### src/rtl/multicycle_core.sv
// Parametrised multi-cycle core: fetch/decode/execute/memory/writeback FSM
// with req/ack handshaked instruction and data memories outside the core.
module multicycle_core #(
  parameter int DATA_W  = 8,
  parameter int REG_AW  = 2,
  parameter int PC_W    = 8,
  parameter int INSTR_W = 4 + 2 * REG_AW
) (
  input  logic               clk,
  input  logic               reset,
  output logic               imem_req,
  output logic [PC_W-1:0]    imem_addr,
  input  logic [INSTR_W-1:0] imem_rdata,
  input  logic               imem_ack,
  output logic               dmem_req,
  output logic               dmem_we,
  output logic [DATA_W-1:0]  dmem_addr,
  output logic [DATA_W-1:0]  dmem_wdata,
  input  logic [DATA_W-1:0]  dmem_rdata,
  input  logic               dmem_ack,
  output logic [PC_W-1:0]    pc,
  output logic               overflow,
  output logic               retire,
  output logic               halted
);

  localparam int NREG = 2 ** REG_AW;

  localparam logic [3:0] OP_ADD = 4'h0, OP_SUB = 4'h1, OP_AND = 4'h2, OP_OR  = 4'h3;
  localparam logic [3:0] OP_XOR = 4'h4, OP_SLT = 4'h5, OP_LW  = 4'h6, OP_SW  = 4'h7;
  localparam logic [3:0] OP_LI  = 4'h8, OP_SHL = 4'h9, OP_J   = 4'hA, OP_NOP = 4'hB;
  localparam logic [3:0] OP_BEQ = 4'hC, OP_BNE = 4'hD, OP_JAL = 4'hE, OP_HLT = 4'hF;

  typedef enum logic [2:0] {
    S_FETCH  = 3'd0,
    S_DECODE = 3'd1,
    S_EXEC   = 3'd2,
    S_MEM    = 3'd3,
    S_WB     = 3'd4,
    S_HALT   = 3'd5
  } state_t;

  state_t              state_r, next_state_s;
  logic [INSTR_W-1:0]  ir_r;
  logic [3:0]          opcode_s;
  logic [REG_AW-1:0]   ra_s, rb_s;
  logic [DATA_W-1:0]   regs_r [NREG];
  logic [DATA_W-1:0]   op_a_r, op_b_r, op_z_r, result_r, mem_data_r, alu_s;
  logic [PC_W-1:0]     pc_r, target_r, target_s, pc_inc_s, branch_off_s;
  logic                jump_r, jump_s, ovf_s, overflow_r;
  logic                imem_req_r, dmem_req_r, dmem_we_r, retire_r, halted_r;
  logic                imem_req_d_s, dmem_req_d_s, dmem_we_d_s, retire_d_s, halted_d_s;

  function automatic logic add_ovf(input logic [DATA_W-1:0] a, b, s);
    return (a[DATA_W-1] == b[DATA_W-1]) && (s[DATA_W-1] != a[DATA_W-1]);
  endfunction

  function automatic logic sub_ovf(input logic [DATA_W-1:0] a, b, s);
    return (a[DATA_W-1] != b[DATA_W-1]) && (s[DATA_W-1] != a[DATA_W-1]);
  endfunction

  function automatic logic writes_reg(input logic [3:0] op);
    case (op)
      OP_ADD, OP_SUB, OP_AND, OP_OR, OP_XOR, OP_SLT,
      OP_LW, OP_LI, OP_SHL, OP_JAL: return 1'b1;
      default:                      return 1'b0;
    endcase
  endfunction

  assign opcode_s     = ir_r[INSTR_W-1 -: 4];
  assign ra_s         = ir_r[2*REG_AW-1 -: REG_AW];
  assign rb_s         = ir_r[REG_AW-1:0];
  assign pc_inc_s     = pc_r + PC_W'(1'b1);
  // R[0] is a signed branch offset, sign-extended or truncated to the pc width
  assign branch_off_s = PC_W'($signed(op_z_r));

  // State register
  always_ff @(posedge clk or posedge reset) begin
    if (reset) state_r <= S_FETCH;
    else       state_r <= next_state_s;
  end

  // Next-state logic
  always_comb begin
    next_state_s = state_r;
    case (state_r)
      S_FETCH:  if (imem_req_r && imem_ack) next_state_s = S_DECODE;
                else                        next_state_s = S_FETCH;
      S_DECODE: next_state_s = S_EXEC;
      S_EXEC: begin
        case (opcode_s)
          OP_LW, OP_SW: next_state_s = S_MEM;
          OP_HLT:       next_state_s = S_HALT;
          default:      next_state_s = S_WB;
        endcase
      end
      S_MEM:    if (dmem_req_r && dmem_ack) next_state_s = S_WB;
                else                        next_state_s = S_MEM;
      S_WB:     next_state_s = S_FETCH;
      S_HALT:   next_state_s = S_HALT;
      default:  next_state_s = S_FETCH;
    endcase
  end

  // Output logic: next values of the registered outputs, decided by the state being entered
  always_comb begin
    imem_req_d_s = (next_state_s == S_FETCH);
    dmem_req_d_s = (next_state_s == S_MEM);
    dmem_we_d_s  = (next_state_s == S_MEM) && (opcode_s == OP_SW);
    retire_d_s   = (next_state_s == S_WB) || ((state_r == S_EXEC) && (next_state_s == S_HALT));
    halted_d_s   = (next_state_s == S_HALT);
  end

  // Registered control outputs
  always_ff @(posedge clk or posedge reset) begin
    if (reset) begin
      imem_req_r <= 1'b0;
      dmem_req_r <= 1'b0;
      dmem_we_r  <= 1'b0;
      retire_r   <= 1'b0;
      halted_r   <= 1'b0;
    end else begin
      imem_req_r <= imem_req_d_s;
      dmem_req_r <= dmem_req_d_s;
      dmem_we_r  <= dmem_we_d_s;
      retire_r   <= retire_d_s;
      halted_r   <= halted_d_s;
    end
  end

  // ALU and branch/jump evaluation on the DECODE-time operands
  always_comb begin
    alu_s    = '0;
    ovf_s    = 1'b0;
    jump_s   = 1'b0;
    target_s = pc_inc_s;
    case (opcode_s)
      OP_ADD: begin alu_s = op_a_r + op_b_r; ovf_s = add_ovf(op_a_r, op_b_r, alu_s); end
      OP_SUB: begin alu_s = op_a_r - op_b_r; ovf_s = sub_ovf(op_a_r, op_b_r, alu_s); end
      OP_AND: alu_s = op_a_r & op_b_r;
      OP_OR:  alu_s = op_a_r | op_b_r;
      OP_XOR: alu_s = op_a_r ^ op_b_r;
      OP_SLT: alu_s = ($signed(op_a_r) < $signed(op_b_r)) ? DATA_W'(1'b1) : '0;
      OP_LI:  alu_s = DATA_W'(rb_s);
      OP_SHL: alu_s = op_a_r << 1;
      OP_J:   begin jump_s = 1'b1; target_s = PC_W'(op_b_r); end
      OP_BEQ, OP_BNE: begin
        if ((op_a_r == op_b_r) == (opcode_s == OP_BEQ)) begin
          jump_s   = 1'b1;
          target_s = pc_r + branch_off_s;
        end else begin
          jump_s   = 1'b0;
          target_s = pc_inc_s;
        end
      end
      OP_JAL: begin alu_s = DATA_W'(pc_inc_s); jump_s = 1'b1; target_s = PC_W'(op_b_r); end
      default: alu_s = '0;
    endcase
  end

  // Datapath: instruction/operand latches, register file, pc and sticky overflow
  always_ff @(posedge clk or posedge reset) begin
    if (reset) begin
      ir_r       <= '0;
      op_a_r     <= '0;
      op_b_r     <= '0;
      op_z_r     <= '0;
      result_r   <= '0;
      mem_data_r <= '0;
      target_r   <= '0;
      jump_r     <= 1'b0;
      pc_r       <= '0;
      overflow_r <= 1'b0;
      for (int i = 0; i < NREG; i++) regs_r[i] <= '0;
    end else begin
      case (state_r)
        S_FETCH: if (imem_req_r && imem_ack) ir_r <= imem_rdata;
        S_DECODE: begin
          op_a_r <= regs_r[ra_s];
          op_b_r <= regs_r[rb_s];
          op_z_r <= regs_r[0];
        end
        S_EXEC: begin
          result_r <= alu_s;
          jump_r   <= jump_s;
          target_r <= target_s;
          if (ovf_s) overflow_r <= 1'b1;
        end
        S_MEM: if (dmem_req_r && dmem_ack && !dmem_we_r) mem_data_r <= dmem_rdata;
        S_WB: begin
          if (writes_reg(opcode_s)) regs_r[ra_s] <= (opcode_s == OP_LW) ? mem_data_r : result_r;
          pc_r <= jump_r ? target_r : pc_inc_s;
        end
        default: ;
      endcase
    end
  end

  assign imem_req   = imem_req_r;
  assign imem_addr  = pc_r;
  assign dmem_req   = dmem_req_r;
  assign dmem_we    = dmem_we_r;
  assign dmem_addr  = op_b_r;
  assign dmem_wdata = op_a_r;
  assign pc         = pc_r;
  assign overflow   = overflow_r;
  assign retire     = retire_r;
  assign halted     = halted_r;

endmodule

### config.mk
export PLATFORM = asap7
export DESIGN_NAME = multicycle_core
export DESIGN_NICKNAME = d
export VERILOG_FILES = /design/src/rtl/multicycle_core.sv
export SDC_FILE = /design/constraint.sdc
export NUM_CORES = 1
export LEC_CHECK = 0
export BUFFER_PORTS_ARGS = -buffer_cell BUFx2_ASAP7_75t_R
export CELL_PAD_IN_SITES_DETAIL_PLACEMENT = 0
export CELL_PAD_IN_SITES_GLOBAL_PLACEMENT = 1
export CORE_MARGIN = 1
export CORE_UTILIZATION = 45
export CORNER = BC
export DETAILED_ROUTE_END_ITERATION = 8
export PLACE_DENSITY_LB_ADDON = 0.1
export SETUP_SLACK_MARGIN = 20.0
export SLEW_MARGIN = 15
export SYNTH_ARGS = -nofsm -noshare
export SYNTH_HDL_FRONTEND = slang
export SYNTH_SLANG_ARGS = --single-unit
export TNS_END_PERCENT = 50
### constraint.sdc
# times in ps, capacitances in fF
create_clock -name clk -period 250 [get_ports clk]
set_input_delay 12.5 -clock clk [delete_from_list [all_inputs] [get_ports clk]]
set_output_delay 12.5 -clock clk [all_outputs]
set_load 2 [all_outputs]
### asap7_excerpts/config.mk
# Some lines of asap7/config.mk
# The design's config.mk overrides what is set with ?=.
export DONT_USE_CELLS          = *x1p*_ASAP7* *xp*_ASAP7*
export DONT_USE_CELLS          += SDF* ICG*
export PLACE_DENSITY ?= 0.60
export MIN_ROUTING_LAYER       ?= M2
export MIN_CLK_ROUTING_LAYER   ?= M4
export MAX_ROUTING_LAYER       ?= M7
### asap7_excerpts/tech.lef
# Some lines of asap7/lef/asap7_tech_1x_201209.lef
LAYER M1
  TYPE ROUTING ;
  DIRECTION VERTICAL ;
  PITCH 0.036 ;
  WIDTH 0.018 ;
END M1
LAYER M2
  TYPE ROUTING ;
  DIRECTION HORIZONTAL ;
  WIDTH 0.018 ;
  PITCH 0.045 0.036 ;
END M2
LAYER M3
  TYPE ROUTING ;
  DIRECTION VERTICAL ;
  PITCH 0.036 ;
  WIDTH 0.018 ;
END M3
LAYER M4
  TYPE ROUTING ;
  DIRECTION HORIZONTAL ;
  PITCH 0.048 ;
  WIDTH 0.024 ;
END M4
LAYER M5
  TYPE ROUTING ;
  DIRECTION VERTICAL ;
  PITCH 0.048 ;
  WIDTH 0.024 ;
END M5
LAYER M6
  TYPE ROUTING ;
  DIRECTION HORIZONTAL ;
  PITCH 0.064 ;
  WIDTH 0.032 ;
END M6
LAYER M7
  TYPE ROUTING ;
  DIRECTION VERTICAL ;
  PITCH 0.064 ;
  WIDTH 0.032 ;
  TYPE ROUTING ;
  DIRECTION VERTICAL ;
END M7
# Some lines of asap7/lef/asap7sc7p5t_28_R_1x_220121a.lef
SITE asap7sc7p5t
  CLASS CORE ;
  SIZE 0.054 BY 0.270 ;
END asap7sc7p5t
### asap7_excerpts/setRC.tcl
# Some lines of asap7/setRC.tcl
# Resistance in kohm and capacitance in fF, per um of wire. Final timing uses extracted values instead.
set_layer_rc -layer M2 -resistance 4.62311E-02 -capacitance 1.84542E-01
set_layer_rc -layer M3 -resistance 3.63251E-02 -capacitance 1.53955E-01
set_layer_rc -layer M4 -resistance 2.03083E-02 -capacitance 1.89434E-01
set_layer_rc -layer M5 -resistance 1.93005E-02 -capacitance 1.71593E-01
set_layer_rc -layer M6 -resistance 1.18619E-02 -capacitance 1.76146E-01
set_layer_rc -layer M7 -resistance 1.25311E-02 -capacitance 1.47030E-01
set_wire_rc -signal -resistance 3.23151E-02 -capacitance 1.73323E-01
set_wire_rc -clock -resistance 5.13971E-02 -capacitance 1.44549E-01
### asap7_excerpts/cells.lib
/* Excerpt of the cell library that the flow read, with its values unchanged. It holds, for a
   selection of cell families, the type with the most total area after synthesis of run 1. Some
   cells of the worst setup path after synthesis of run 1 are included. Delay tables are given for
   some arcs of that path. Where several tables fit an arc's edges, the slowest sets its delay;
   tables that set no delay on this path are left out. Further tables are examples, with their first
   few index points only. Units and nominal conditions, the same in each file, are given once. Other
   cells, attributes and tables are omitted. */
/* asap7/lib/NLDM/asap7sc7p5t_AO_RVT_FF_nldm_211120.lib.gz */
library (asap7sc7p5t_AO_RVT_FF_nldm_211120) {
  delay_model : table_lookup;
  capacitive_load_unit (1,ff);
  leakage_power_unit : "1pW";
  time_unit : "1ps";
  voltage_unit : "1V";
  nom_temperature : 0;
  nom_voltage : 0.77;
  operating_conditions (PVT_0P77V_0C) {
    process : 1;
    temperature : 0;
    voltage : 0.77;
  }
  cell (AOI21x1_ASAP7_75t_R) {
    area : 0.11664;
    leakage_power () {
      value : 80.7926;
    }
    pin (Y) {
      direction : output;
      function : "(!A1 * !B) + (!A2 * !B)";
    }
    pin (A1) {
      direction : input;
      capacitance : 1.23979;
      rise_capacitance : 1.22328;
      fall_capacitance : 1.23979;
    }
    pin (A2) {
      direction : input;
      capacitance : 1.08977;
      rise_capacitance : 1.08884;
      fall_capacitance : 1.08977;
    }
    pin (B) {
      direction : input;
      capacitance : 1.24162;
      rise_capacitance : 1.24162;
      fall_capacitance : 1.23913;
    }
  }
}
/* asap7/lib/NLDM/asap7sc7p5t_OA_RVT_FF_nldm_211120.lib.gz */
library (asap7sc7p5t_OA_RVT_FF_nldm_211120) {
  cell (OA21x2_ASAP7_75t_R) {
    area : 0.10206;
    leakage_power () {
      value : 118.393;
    }
    pin (Y) {
      direction : output;
      function : "(A1 * B) + (A2 * B)";
    }
    pin (A1) {
      direction : input;
      capacitance : 0.618357;
      rise_capacitance : 0.61012;
      fall_capacitance : 0.618357;
    }
    pin (A2) {
      direction : input;
      capacitance : 0.64849;
      rise_capacitance : 0.64849;
      fall_capacitance : 0.648421;
    }
    pin (B) {
      direction : input;
      capacitance : 0.636321;
      rise_capacitance : 0.636321;
      fall_capacitance : 0.629252;
    }
  }
}
/* asap7/lib/NLDM/asap7sc7p5t_SIMPLE_RVT_FF_nldm_211120.lib.gz */
library (asap7sc7p5t_SIMPLE_RVT_FF_nldm_250407) {
  lu_table_template (delay_template_7x7) {
    variable_1 : input_net_transition;
    variable_2 : total_output_net_capacitance;
  }
  power_lut_template (power_template_7x7) {
    variable_1 : input_transition_time;
    variable_2 : total_output_net_capacitance;
  }
  cell (FAx1_ASAP7_75t_R) {
    area : 0.20412;
    pin (CON) {
      direction : output;
      function : "(!A * !B) + (!A * !CI) + (!B * !CI)";
      timing () {
        related_pin : "B";
        timing_sense : negative_unate;
        timing_type : combinational;
        when : "(A * !CI)";
        cell_fall (delay_template_7x7) {
          index_1 ("5, 10, 20, 40, 80, 160, 320");
          index_2 ("0.72, 1.44, 2.88, 5.76, 11.52, 23.04, 46.08");
          values ( \
            "12.1861, 15.2073, 21.0889, 32.6636, 55.6638, 101.554, 193.231", \
            "13.5649, 16.6264, 22.5406, 34.1489, 57.1813, 103.072, 194.743", \
            "16.4631, 19.5495, 25.5166, 37.1757, 60.2426, 106.16, 197.9", \
            "20.6092, 24.6017, 31.4497, 43.2832, 66.3856, 112.353, 204.113", \
            "25.8589, 31.0732, 40.0173, 54.7213, 78.7286, 124.796, 216.546", \
            "32.4544, 39.1303, 50.9079, 70.1177, 100.903, 149.663, 241.499", \
            "40.5591, 49.2932, 64.423, 89.4642, 129.897, 192.978, 291.575" \
          );
        }
      }
    }
    pin (SN) {
      direction : output;
      function : "(A * B * !CI) + (A * !B * CI) + (!A * B * CI) + (!A * !B * !CI)";
    }
    pin (A) {
      direction : input;
      capacitance : 2.04328;
      rise_capacitance : 2.04328;
      fall_capacitance : 2.0414;
    }
    pin (B) {
      direction : input;
      capacitance : 2.24198;
      rise_capacitance : 2.23871;
      fall_capacitance : 2.24198;
    }
    pin (CI) {
      direction : input;
      capacitance : 1.65129;
      rise_capacitance : 1.64904;
      fall_capacitance : 1.65129;
    }
  }
  cell (NAND2x1_ASAP7_75t_R) {
    area : 0.08748;
    cell_leakage_power : 73.0228;
    leakage_power () {
      value : 73.0228;
    }
    pin (Y) {
      direction : output;
      function : "(!A) + (!B)";
      internal_power () {
        related_pin : "B";
        rise_power (power_template_7x7) {
          index_1 ("5, 10");
          index_2 ("0.72, 1.44, 2.88");
          values ( \
            "0.258992, 0.283162, 0.305277", \
            "0.236216, 0.257186, 0.281577" \
          );
        }
      }
    }
    pin (A) {
      direction : input;
      capacitance : 1.07898;
      rise_capacitance : 1.07898;
      fall_capacitance : 1.04531;
    }
    pin (B) {
      direction : input;
      capacitance : 1.08055;
      rise_capacitance : 1.07894;
      fall_capacitance : 1.08055;
    }
  }
}
/* asap7/lib/NLDM/asap7sc7p5t_SEQ_RVT_FF_nldm_220123.lib */
library (asap7sc7p5t_SEQ_RVT_FF_nldm_220123) {
  lu_table_template (delay_template_7x7) {
    variable_1 : input_net_transition;
    variable_2 : total_output_net_capacitance;
  }
  power_lut_template (passive_power_template_7x1) {
    variable_1 : input_transition_time;
  }
  cell (DFFASRHQNx1_ASAP7_75t_R) {
    area : 0.37908;
    leakage_power () {
      value : 190.671;
    }
    pin (QN) {
      direction : output;
      function : "IQN";
      timing () {
        related_pin : "CLK";
        timing_sense : non_unate;
        timing_type : rising_edge;
        cell_fall (delay_template_7x7) {
          index_1 ("5, 10, 20, 40, 80, 160, 320");
          index_2 ("0.72, 1.44, 2.88, 5.76, 11.52, 23.04, 46.08");
          values ( \
            "36.5224, 40.4407, 46.7566, 56.3899, 71.9257, 99.6584, 153.253", \
            "38.0546, 41.9779, 48.2945, 57.9249, 73.4601, 101.169, 154.744", \
            "40.8568, 44.7739, 51.0991, 60.73, 76.2625, 103.966, 157.508", \
            "45.0069, 48.9207, 55.2367, 64.8754, 80.4174, 108.155, 161.747", \
            "50.5199, 54.4289, 60.7485, 70.3828, 85.9414, 113.695, 167.257", \
            "57.7569, 61.6462, 67.9493, 77.5765, 93.1119, 120.851, 174.49", \
            "66.8251, 70.6945, 76.9778, 86.5942, 102.135, 129.85, 183.41" \
          );
        }
      }
    }
    pin (CLK) {
      direction : input;
      capacitance : 0.503152;
      rise_capacitance : 0.503152;
      fall_capacitance : 0.502958;
      internal_power () {
        when : "(!D * !RESETN * !SETN * !QN)";
        rise_power (passive_power_template_7x1) {
          index_1 ("5, 10");
          values ( \
            "0.3345, 0.32966" \
          );
        }
      }
    }
    pin (D) {
      direction : input;
      capacitance : 0.623429;
      rise_capacitance : 0.623429;
      fall_capacitance : 0.620511;
    }
    pin (RESETN) {
      direction : input;
      capacitance : 0.802909;
      rise_capacitance : 0.802909;
      fall_capacitance : 0.800303;
    }
    pin (SETN) {
      direction : input;
      capacitance : 1.16446;
      rise_capacitance : 1.16211;
      fall_capacitance : 1.16446;
    }
    ff (IQN,IQNN) {
      clear : "!SETN";
      clocked_on : "CLK";
      next_state : "!D";
      preset : "!RESETN";
    }
  }
}
Word level (Yosys, flattened, before mapping) --
Memory sizes are Yosys's and may differ from the RTL's. Index checks and enable logic that the tools add are counted.
Word-level totals: output and inout bits 38, memory bits (read-only) 16, logic and storage cells 105, register bits 106, input port bits 20, memories kept 1
Memory list:
- (no name shown) | depth 16, width 1, rd ports 1, clocked after Yosys merged registers in 0, wr ports 0, line 63 | case (op)
Cells by class: multiplexer cells 23, $lt $le $gt $ge 4, bitwise gates (word level) 5, add/subtract/negate cells 4, reduce and logical (&&, ||, !) cells 20, eq/ne operators 28
Operator list (number):
- $pmux 8 s9 | 1
- $mux 8 | 8
- $bmux 8 s2 | 2
- $bwmux 32 | 1
- $eq 4x4->1 const B | 7
- $add 8x8->8 | 2
- $demux 8 s2 | 1
- $eq 4x3->1 const B | 4
- $pmux 8 s2 | 1
- $pmux 3 s5 | 1
- $eq 3x3->1 const B | 4
- $eq 3x2->1 const B | 3
- $add 8x1->8 const B | 1
- $and 8x8->8 | 1
- $eq 4x2->1 const B | 2
- $eq 8x8->1 | 1
- $logic_and 1x1->1 | 8
- $lt 8x8->1 | 1
- $or 8x8->8 | 1
- $reduce_and 2->1 | 4
- $sub 8x8->8 | 1
- $xor 8x8->8 | 1
- $ge 3x3->1 const B | 2
- $logic_not 3->1 | 2
- 14 further kinds | 24

Logic depth before layout (Yosys ltp) --
Gate-level depths: netlist of run 1.
depth after elaboration 7, gate-level depth with buffers 11, gate-level depth less buffers 10

Worst setup path after synthesis of run 1 --
OpenSTA, ideal clock, no wires.
path kind reg-to-reg, start point register op_a_r[1], in the netlist dmem_wdata[1], end point register result_r[6], stages on the path, launching flop included 10, arrival 245.9 ps, required time 234.6 ps, slack -11.3 ps, period minus slack after synthesis 261.3 ps, buffers on the path 0, setup time 15.4 ps, cells stage by stage DFFASRHQNx1 -> INVx1 -> FAx1 -> MAJx2 -> MAJx2 -> MAJx2 -> MAJx2 -> XOR2x2 -> AOI22x1 -> AOI22x1
On the way: word-level cells in the longest chain between the ends 2
RTL lines:
- start, declared | line 48 | logic [DATA_W-1:0] op_a_r, op_b_r, op_z_r, result_r, mem_data_r, alu_s;
- start signal, assigned | line 179 | op_a_r <= regs_r[ra_s];
- $sub 8x8->8 / $add 8x8->8 (equally long branches) | line 139, 138
- $pmux 8 s9 (*) | line 137 | case (opcode_s)
- end signal, assigned | line 184 | result_r <= alu_s;
- end, declared | line 48
Every way passes the cells marked *; elsewhere a longest branch is shown, timed or not. A chain may end at the register's enable or synchronous reset.

Worst setup path in the final report of run 1 --
start point register op_a_r[0], in the netlist dmem_wdata[0], end point register result_r[6]
Same word-level chain as after synthesis.

Cells and area after synthesis of run 1, for the excerpt's cell types --
Cells by type:
- DFFASRHQNx1 | number 106, area 40.182 um^2
- NAND2x1 | number 102, area 8.923 um^2
- OA21x2 | number 73, area 7.450 um^2
- AOI21x1 | number 38, area 4.432 um^2
- FAx1 | number 3, area 0.612 um^2
- other types (37) | number 463, area 45.402 um^2
- total | number 785, area 107.003 um^2

Cell delays on the worst setup path before layout of run 1 --
OpenSTA, ideal clock, no wires.
Launch: path kind reg-to-reg, launch clock arrival 0.0 ps
Arc by arc:
- DFFASRHQNx1 | pins CLK to QN, edges rise to fall, slew at the input 0.0 ps, load capacitance 6.68 fF, cell delay 57.3 ps, arrival at the output 57.3 ps
- INVx1 | pins A to Y, edges fall to rise, slew at the input 44.7 ps, load capacitance 5.93 fF, cell delay 32.3 ps, arrival at the output 89.7 ps
- FAx1 | pins B to CON, edges rise to fall, slew at the input 43.4 ps, load capacitance 1.65 fF, cell delay 26.2 ps, arrival at the output 115.9 ps
- MAJx2 | pins C to Y, edges fall to fall, slew at the input 32.0 ps, load capacitance 1.08 fF, cell delay 25.0 ps, arrival at the output 140.9 ps
- MAJx2 | pins C to Y, edges fall to fall, slew at the input 8.0 ps, load capacitance 2.15 fF, cell delay 21.5 ps, arrival at the output 162.4 ps
- MAJx2 | pins C to Y, edges fall to fall, slew at the input 10.6 ps, load capacitance 1.08 fF, cell delay 20.3 ps, arrival at the output 182.7 ps
- MAJx2 | pins C to Y, edges fall to fall, slew at the input 8.0 ps, load capacitance 1.08 fF, cell delay 19.6 ps, arrival at the output 202.4 ps
- XOR2x2 | pins B to Y, edges fall to rise, slew at the input 7.9 ps, load capacitance 1.10 fF, cell delay 24.1 ps, arrival at the output 226.5 ps
- AOI22x1 | pins B1 to Y, edges rise to fall, slew at the input 8.0 ps, load capacitance 1.25 fF, cell delay 8.9 ps, arrival at the output 235.4 ps
- AOI22x1 | pins B2 to Y, edges fall to rise, slew at the input 14.5 ps, load capacitance 0.62 fF, cell delay 10.5 ps, arrival at the output 245.9 ps
At the end point: arrival 245.9 ps, required time 234.6 ps, slack -11.3 ps

==> impl_results.md, run 1 <==
- Row cnt: 56
- Critical-path cell list: OR2x2 > INVx2 > FAx1 > MAJx2 > MAJx2 > MAJx2 > MAJx2 > XOR2x2 > AOI22x1 > AOI22x1
- Setup CP Type: reg -> reg
- ANT nets after route: 0
- Skew-Pair Late Insertion Delay: 54 ps
- Reg2Reg Setup Slack: 15 ps
- Slew Limit Fails: 0
- Largest stage delay, worst path: 45 ps
- Post-DP HPWL: 2000 µm
- Tot GR Track Use: 10.3%
- Worst min-delay path category: in -> reg
- Commonest non-fill, non-tap cell in the layout: BUFx2
- Max Clk Rate: 4260 MHz
- Clock tree buffer depth: 2
- Number of global-route vias before repair: 7171
- Chip Width: 17.4 µm
- DR pass1 iterations: 4
- Cell Area, Synth: 107 µm²
- M2 Routed Length: 1020 µm
- Pin count of the biggest net entering global routing: 107
- Leakage Power: 77.1 nW
- Min-delay src: dmem_ack
- First-pass GRT wire length: 3930 µm
- CTS H-tree lvls: 3
- TritonCTS clock tree: done
- WHS Endpoint: dmem_req
- Max VDD drop: 3970 µV
- Yosys top cell area share: 37.6%
- Initial drt markers: 179
- Max cap viols: 0
- Fin crit period: 235 ps
- Total grt overflow: 0
- Gpl congestion: 0.627
- Post-route DRC: 0
- CP max stage cell: DFFASRHQNx1
- Die ar.: 303 µm²
- Register area share after synthesis: 37.6%
- Share of layout cells above drive strength 1: 42.7%
- Cells after DPL: 1035
- Post-synthesis cell type count: 42
- CP startpoint kind: flop
- Pwr/cell area: 7050 nW/µm²
- Worst r2r dst: result_r[6]
- Critical path's top delay family: adder cells
- Setup violations, final: 0
- Setup TNS: 0 ps
- Synth area leader: DFFASRHQNx1
- Max-Slew Margin vs Limit: 32.4%
- Buffers & Inverters on Critical Path: 1
- Fin util: 54.1%
- Largest cells by area after synthesis: DFFASRHQNx1 38%, NAND2x1 8.3%, OA21x2 7.0%
- R2r startpoint: dmem_wdata[0]
- CP max FO: 2
- Final worst-path cycle share: 93.9%
- Layout Nets: 1021
- Crit path DAT: 274 ps
- Worst-path clk slew: 27 ps
- Final WS setup: 15.2 ps
- Yosys warnings: 1
- Port bufs: 57
- CTS Root Cell: BUFx4
- Die H: 17.4 µm
- DR WL/cell: 2.33 µm
- # diodes: 0
- Sink Count: 106
- Actual slew at the worst max-slew pin: 216 ps
- Synthesis-stage register bit count: 106
- Area delta synth->final: 17.6%
- Via density: 7.32
- RSZ-0062 raised after global routing: true
- DRT Wirelength: 2600 µm
- Io pins: 58
- Effective utilization at floorplan: 46.0%
- Worst endpoint required time: 289 ps
- Finished Layout Cells: 1115
- Fill count: 1234
- Dpl ws: 14.5 ps
- WL M3: 1330 µm
- Setup crit end kind: flop
- Num CTS Buffers: 9
- Final Hold Vio Count: 0
- Core area: 233 µm²
- Reg2reg path depth: 10
- Total power draw: 887 µW
- Status: finished, final reports clean
- Asr flop ratio synth: 100%
- Synthesized area per cell: 0.136 µm²
- M4 Wirelength: 203 µm
- Most used DFF post-synth: DFFASRHQNx1
- Clock skew: 5.61 ps
- Most frequent cells in the layout: 109 x BUFx2, 106 x DFFASRHQNx1, 106 x TIEHIx1
- Vias: 8162
- CP dominant cell by count: MAJx2
- Instance count of the mapped netlist: 785
- WHS Path Cells: 5
-- flip-flops by register name (all words and copies together) (netlist names) --
name and flops:
halted 1, regs_r 32, branch_off_s 8, dmem_we 1, imem_req 1, imem_addr 8, dmem_req 1, result_r 8
jump_r 1, mem_data_r 8, state_r 3, target_r 8, dmem_addr 8, dmem_wdata 8, retire 1, overflow 1
ir_r 8
-- stage by stage --
stage | hold WS (ps) | area [µm²]
after global routing | 2.74 | 126
final | 4.87 | 126
after global placement | 28.9 | 118
after floorplan | 17.4 | 112
after detailed placement | 28.9 | 118
after CTS | 2.24 | 125
-- report_power, final --
group	internal, mW	switching (mW)	total [mW]
clock network	0.121	0.269	0.390
registers	0.379	0.00609	0.385
logic	0.0441	0.0678	0.112
total	0.544	0.343	0.887
-- logic make-up after synthesis --
group / synth area share, %
buf+inv: 8.04
flops: 37.6
compound gates: 26.0
simple gates: 20.9
fa+ha+maj: 2.53
xor+xnor: 4.97
other cells: 0.0409
-- worst reg2reg max path: cells and delay by family (launching register included) --
| kind | cells | stage delay, ps |
|---|---|---|
| flip-flops | 1 | 45 |
| AO/OA/AOI/OAI | 2 | 20 |
| AND/OR/NAND/NOR | 1 | 21 |
| XOR/XNOR | 1 | 24 |
| adder cells (fa/ha/maj) | 5 | 104 |
| buffers and inverters | 1 | 7 |
-- final cells by class --
cell class	instances	area [µm²]	area share, %
Sequential cell	106	40.2	31.9
Tie cell	106	4.64	3.69
Clock buffer	9	0.919	0.730
Inverter	72	3.24	2.57
Multi-Input combinational cell	537	58.5	46.5
Tap cell	112	3.27	2.60
Clock inverter	7	1.84	1.46
Timing Repair Buffer	166	13.3	10.6
-- cells in the mapped netlist (all sizes together) (10+ instances only) --
cell type and instances:
OA211 45, INV 72, DFFASRHQN 106, BUF 69, XNOR2 23, AOI21 38
OR2 21, AND3 22, AND4 12, OR3 31, OAI21 10, AND2 37
AO21 25, MAJ 16, OA21 73, XOR2 10, NAND2 102, OR4 12
-- how the worst max path moves through the flow --
stage                  start           to  cells after the start
2_1_floorplan  dmem_wdata[1]  result_r[6]                      9
3_3_place_gp   dmem_wdata[0]  result_r[6]                     10
3_5_place_dp    dmem_addr[0]  result_r[6]                     10
4_1_cts         dmem_addr[0]  result_r[6]                     10
5_1_grt         dmem_addr[0]  result_r[6]                     10
6_report       dmem_wdata[0]  result_r[6]                     10
-- per-layer routing --
metal	global-route usage [%]	vias up	share of wire, %
M3	21.6	458	51
M7	0	-	0
M4	2.00	43	7.8
M2	25.0	4667	39
M5	1.44	0	1.5
M1	-	2994	-
M6	0	0	0
-- what timing repair did --
item,4_1_cts,5_1_grt
hold endpoints to repair,47,2
endpoints found under the setup margin,34,42
setup buffers,4,8
gates resized for setup,3,8
hold buffers,51,1
pin swaps,8,19
(Power assumes the default switching activity.)
==> run 2: changes to the inputs <==
--- a/config.mk
+++ b/config.mk
@@ -8,8 +8,9 @@
 export BUFFER_PORTS_ARGS = -buffer_cell BUFx2_ASAP7_75t_R
 export CELL_PAD_IN_SITES_DETAIL_PLACEMENT = 0
 export CELL_PAD_IN_SITES_GLOBAL_PLACEMENT = 1
+export CORE_ASPECT_RATIO = 0.9
 export CORE_MARGIN = 1
-export CORE_UTILIZATION = 45
+export CORE_UTILIZATION = 50
 export CORNER = BC
 export DETAILED_ROUTE_END_ITERATION = 8
 export PLACE_DENSITY_LB_ADDON = 0.1
==> constraint.sdc (replaced) <==
# times in ps, capacitances in fF
create_clock -name clk -period 220 [get_ports clk]
set_input_delay 11 -clock clk [delete_from_list [all_inputs] [get_ports clk]]
set_output_delay 11 -clock clk [all_outputs]
set_load 2 [all_outputs]
==> run 2 against run 1 <==
Net effect: the run now ends with negative setup slack unresolved; global-route usage increased by 1.6 points; critical endpoint unchanged; highest routed layer unchanged; wire length increased by 4.3%; flip-flop and latch count unchanged; critical path depth unchanged; critical path type unchanged; clock skew decreased by 0.058 ps; worst setup slack got worse by 30 ps; cell count increased by 5.0%; utilization increased by 9.5 points; clock-buffer cell count increased by 2; first-iteration DRC count decreased by 23%.
==> impl_results.md, run 2 (synthesis gave the netlist of run 1 again) <==
- Status: finished with violations
- Failing checks: negative setup slack
- Die ar.: 277 µm²
- Cells after DPL: 1077
- CP max FO: 2
- DR WL/cell: 2.31 µm
- Actual slew at the worst max-slew pin: 158 ps
- TritonCTS clock tree: done
- Setup crit end kind: flop
- Design Area, Final: 135 µm²
- Row cnt: 51
- ANT nets after route: 0
- Slew Limit Fails: 0
- Max Clk Rate: 4260 MHz
- Post-route DRC: 0
- Gpl congestion: 0.582
- Setup CP Type: reg -> reg
- Vias: 8678
- Tot GR Track Use: 11.9%
- # diodes: 0
- Pin count of the biggest net entering global routing: 36
- Clock tree buffer depth: 2
- Number of global-route vias before repair: 7736
- RSZ-0062 raised after global routing: true
- Clock skew: 5.55 ps
- CP max stage cell: DFFASRHQNx1
- Final worst-path cycle share: 107%
- Layout Nets: 1087
- Max FFs per register: 32
- CTS Root Cell: BUFx4
- Chip Width: 17.4 µm
- Fin crit period: 235 ps
- Via density: 7.41
- Final Hold Vio Count: 0
- Setup violations, final: 13
- CTS H-tree lvls: 3
- Max VDD drop: 4610 µV
- Io pins: 58
- Finished Layout Cells: 1171
- Port bufs: 57
- DRT Wirelength: 2710 µm
- Dpl ws: -14.2 ps
- Max-Slew Margin vs Limit: 50.7%
- Die H: 15.9 µm
- Worst endpoint required time: 257 ps
- Worst min-delay path category: in -> reg
- Pwr/cell area: 7500 nW/µm²
- CP startpoint kind: flop
- Core area: 212 µm²
- Commonest non-fill, non-tap cell in the layout: BUFx2
- Post-DP HPWL: 2040 µm
- Num CTS Buffers: 9
- Largest stage delay, worst path: 46 ps
- Sink Count: 106
- Worst-path clk slew: 24 ps
- Max cap viols: 0
- Critical-path cell list: OR2x2 > INVx2 > FAx1 > MAJx2 > MAJx2 > MAJx2 > MAJx2 > XOR2x2 > AOI22x1 > AOI22x1
- DR pass1 iterations: 4
- Setup TNS: -73.2 ps
- Final WS setup: -14.8 ps
- Placed cell area: 123 µm²
- Biggest register: regs_r
- Initial drt markers: 138
- First-pass GRT wire length: 4130 µm
- Hold slack: 5.26 ps
- Fin util: 63.5%
- Total grt overflow: 0
- Effective utilization at floorplan: 50.5%
- Area delta synth->final: 25.8%
- CP dominant cell by count: MAJx2
- Most frequent cells in the layout: 108 x BUFx2, 106 x DFFASRHQNx1, 106 x TIEHIx1
- Crit path DAT: 272 ps
- Skew-Pair Late Insertion Delay: 53 ps
- Total power draw: 1.01 mW
- Leakage Power: 90.9 nW
- Share of layout cells above drive strength 1: 50.8%
==> run 2: changes by cell type in the layout (fill, tap and decap cells not counted), moves of 3 or more <==
cell     change
OR2x4        -3
OR2x6        +7
BUFx6f       +9
NAND2x2     +35
NAND2x1     -35
OR3x1        -5
INVx1        -4
OR3x2        +5
INVx2        +5
BUFx3       +52
==> run 2: metal layers <==
metal	routed length (µm)	global-route usage (%)	vias to the layer above
M7	0	0	-
M6	0	0	0
M5	24	1.51	0
M4	268	2.85	37
M3	1410	25.0	596
M2	1010	28.5	4918
M1	-	-	3127
==> run 2: path summary, 6_finish.rpt <==
path / startpoint / endpoint / slack, ps / depth (start not counted)
setup / recovery: dmem_wdata[0] / result_r[6] / -15 / 10
hold / removal: dmem_ack / dmem_req / 5 / 5
setup reg to reg: dmem_wdata[0] / result_r[6] / -15 / 10
hold reg to reg: target_r[0] / target_r[0] / 39 / 1
max in group asynchronous: reset / result_r[7] / 129 / 5
min in group asynchronous: reset / regs_r[3] / 6 / 4
==> run 2: where the power goes <==
group / switching, mW / internal (mW)
clock network: 0.272 / 0.161
logic: 0.0828 / 0.0582
registers: 0.00528 / 0.430
total: 0.360 / 0.650
==> run 2: area by class of cell <==
type                       instances  area [µm²]
fill                            1139        77.3
multi-input combinational        540        61.6
clock buffer                      11        1.27
sequential                       106        40.2
inverter                          72        3.28
timing repair buffer             229        19.7
clock inverter                     5       0.977
tie                              106        4.64
tap                              102        2.97
==> run 2: worst max-delay path: cells and delay by family (launching register included) <==
kind	cells	cell delay, ps
AOI/OAI and AO/OA	2	20
xor gates and xnor gates	1	24
adders and majority gates	5	101
buffers and inverters	1	7
DFF	1	46
and+or+nand+nor	1	22
==> run 2: timing repair <==
item / CTS / global route
hold buffers: 51 / 0
gates cloned: 3 / 1
setup buffers: 15 / 8
setup endpoints to repair: 55 / 67
pin swaps: 52 / 44
resized for setup: 37 / 28
hold endpoints to repair: 49 / 0
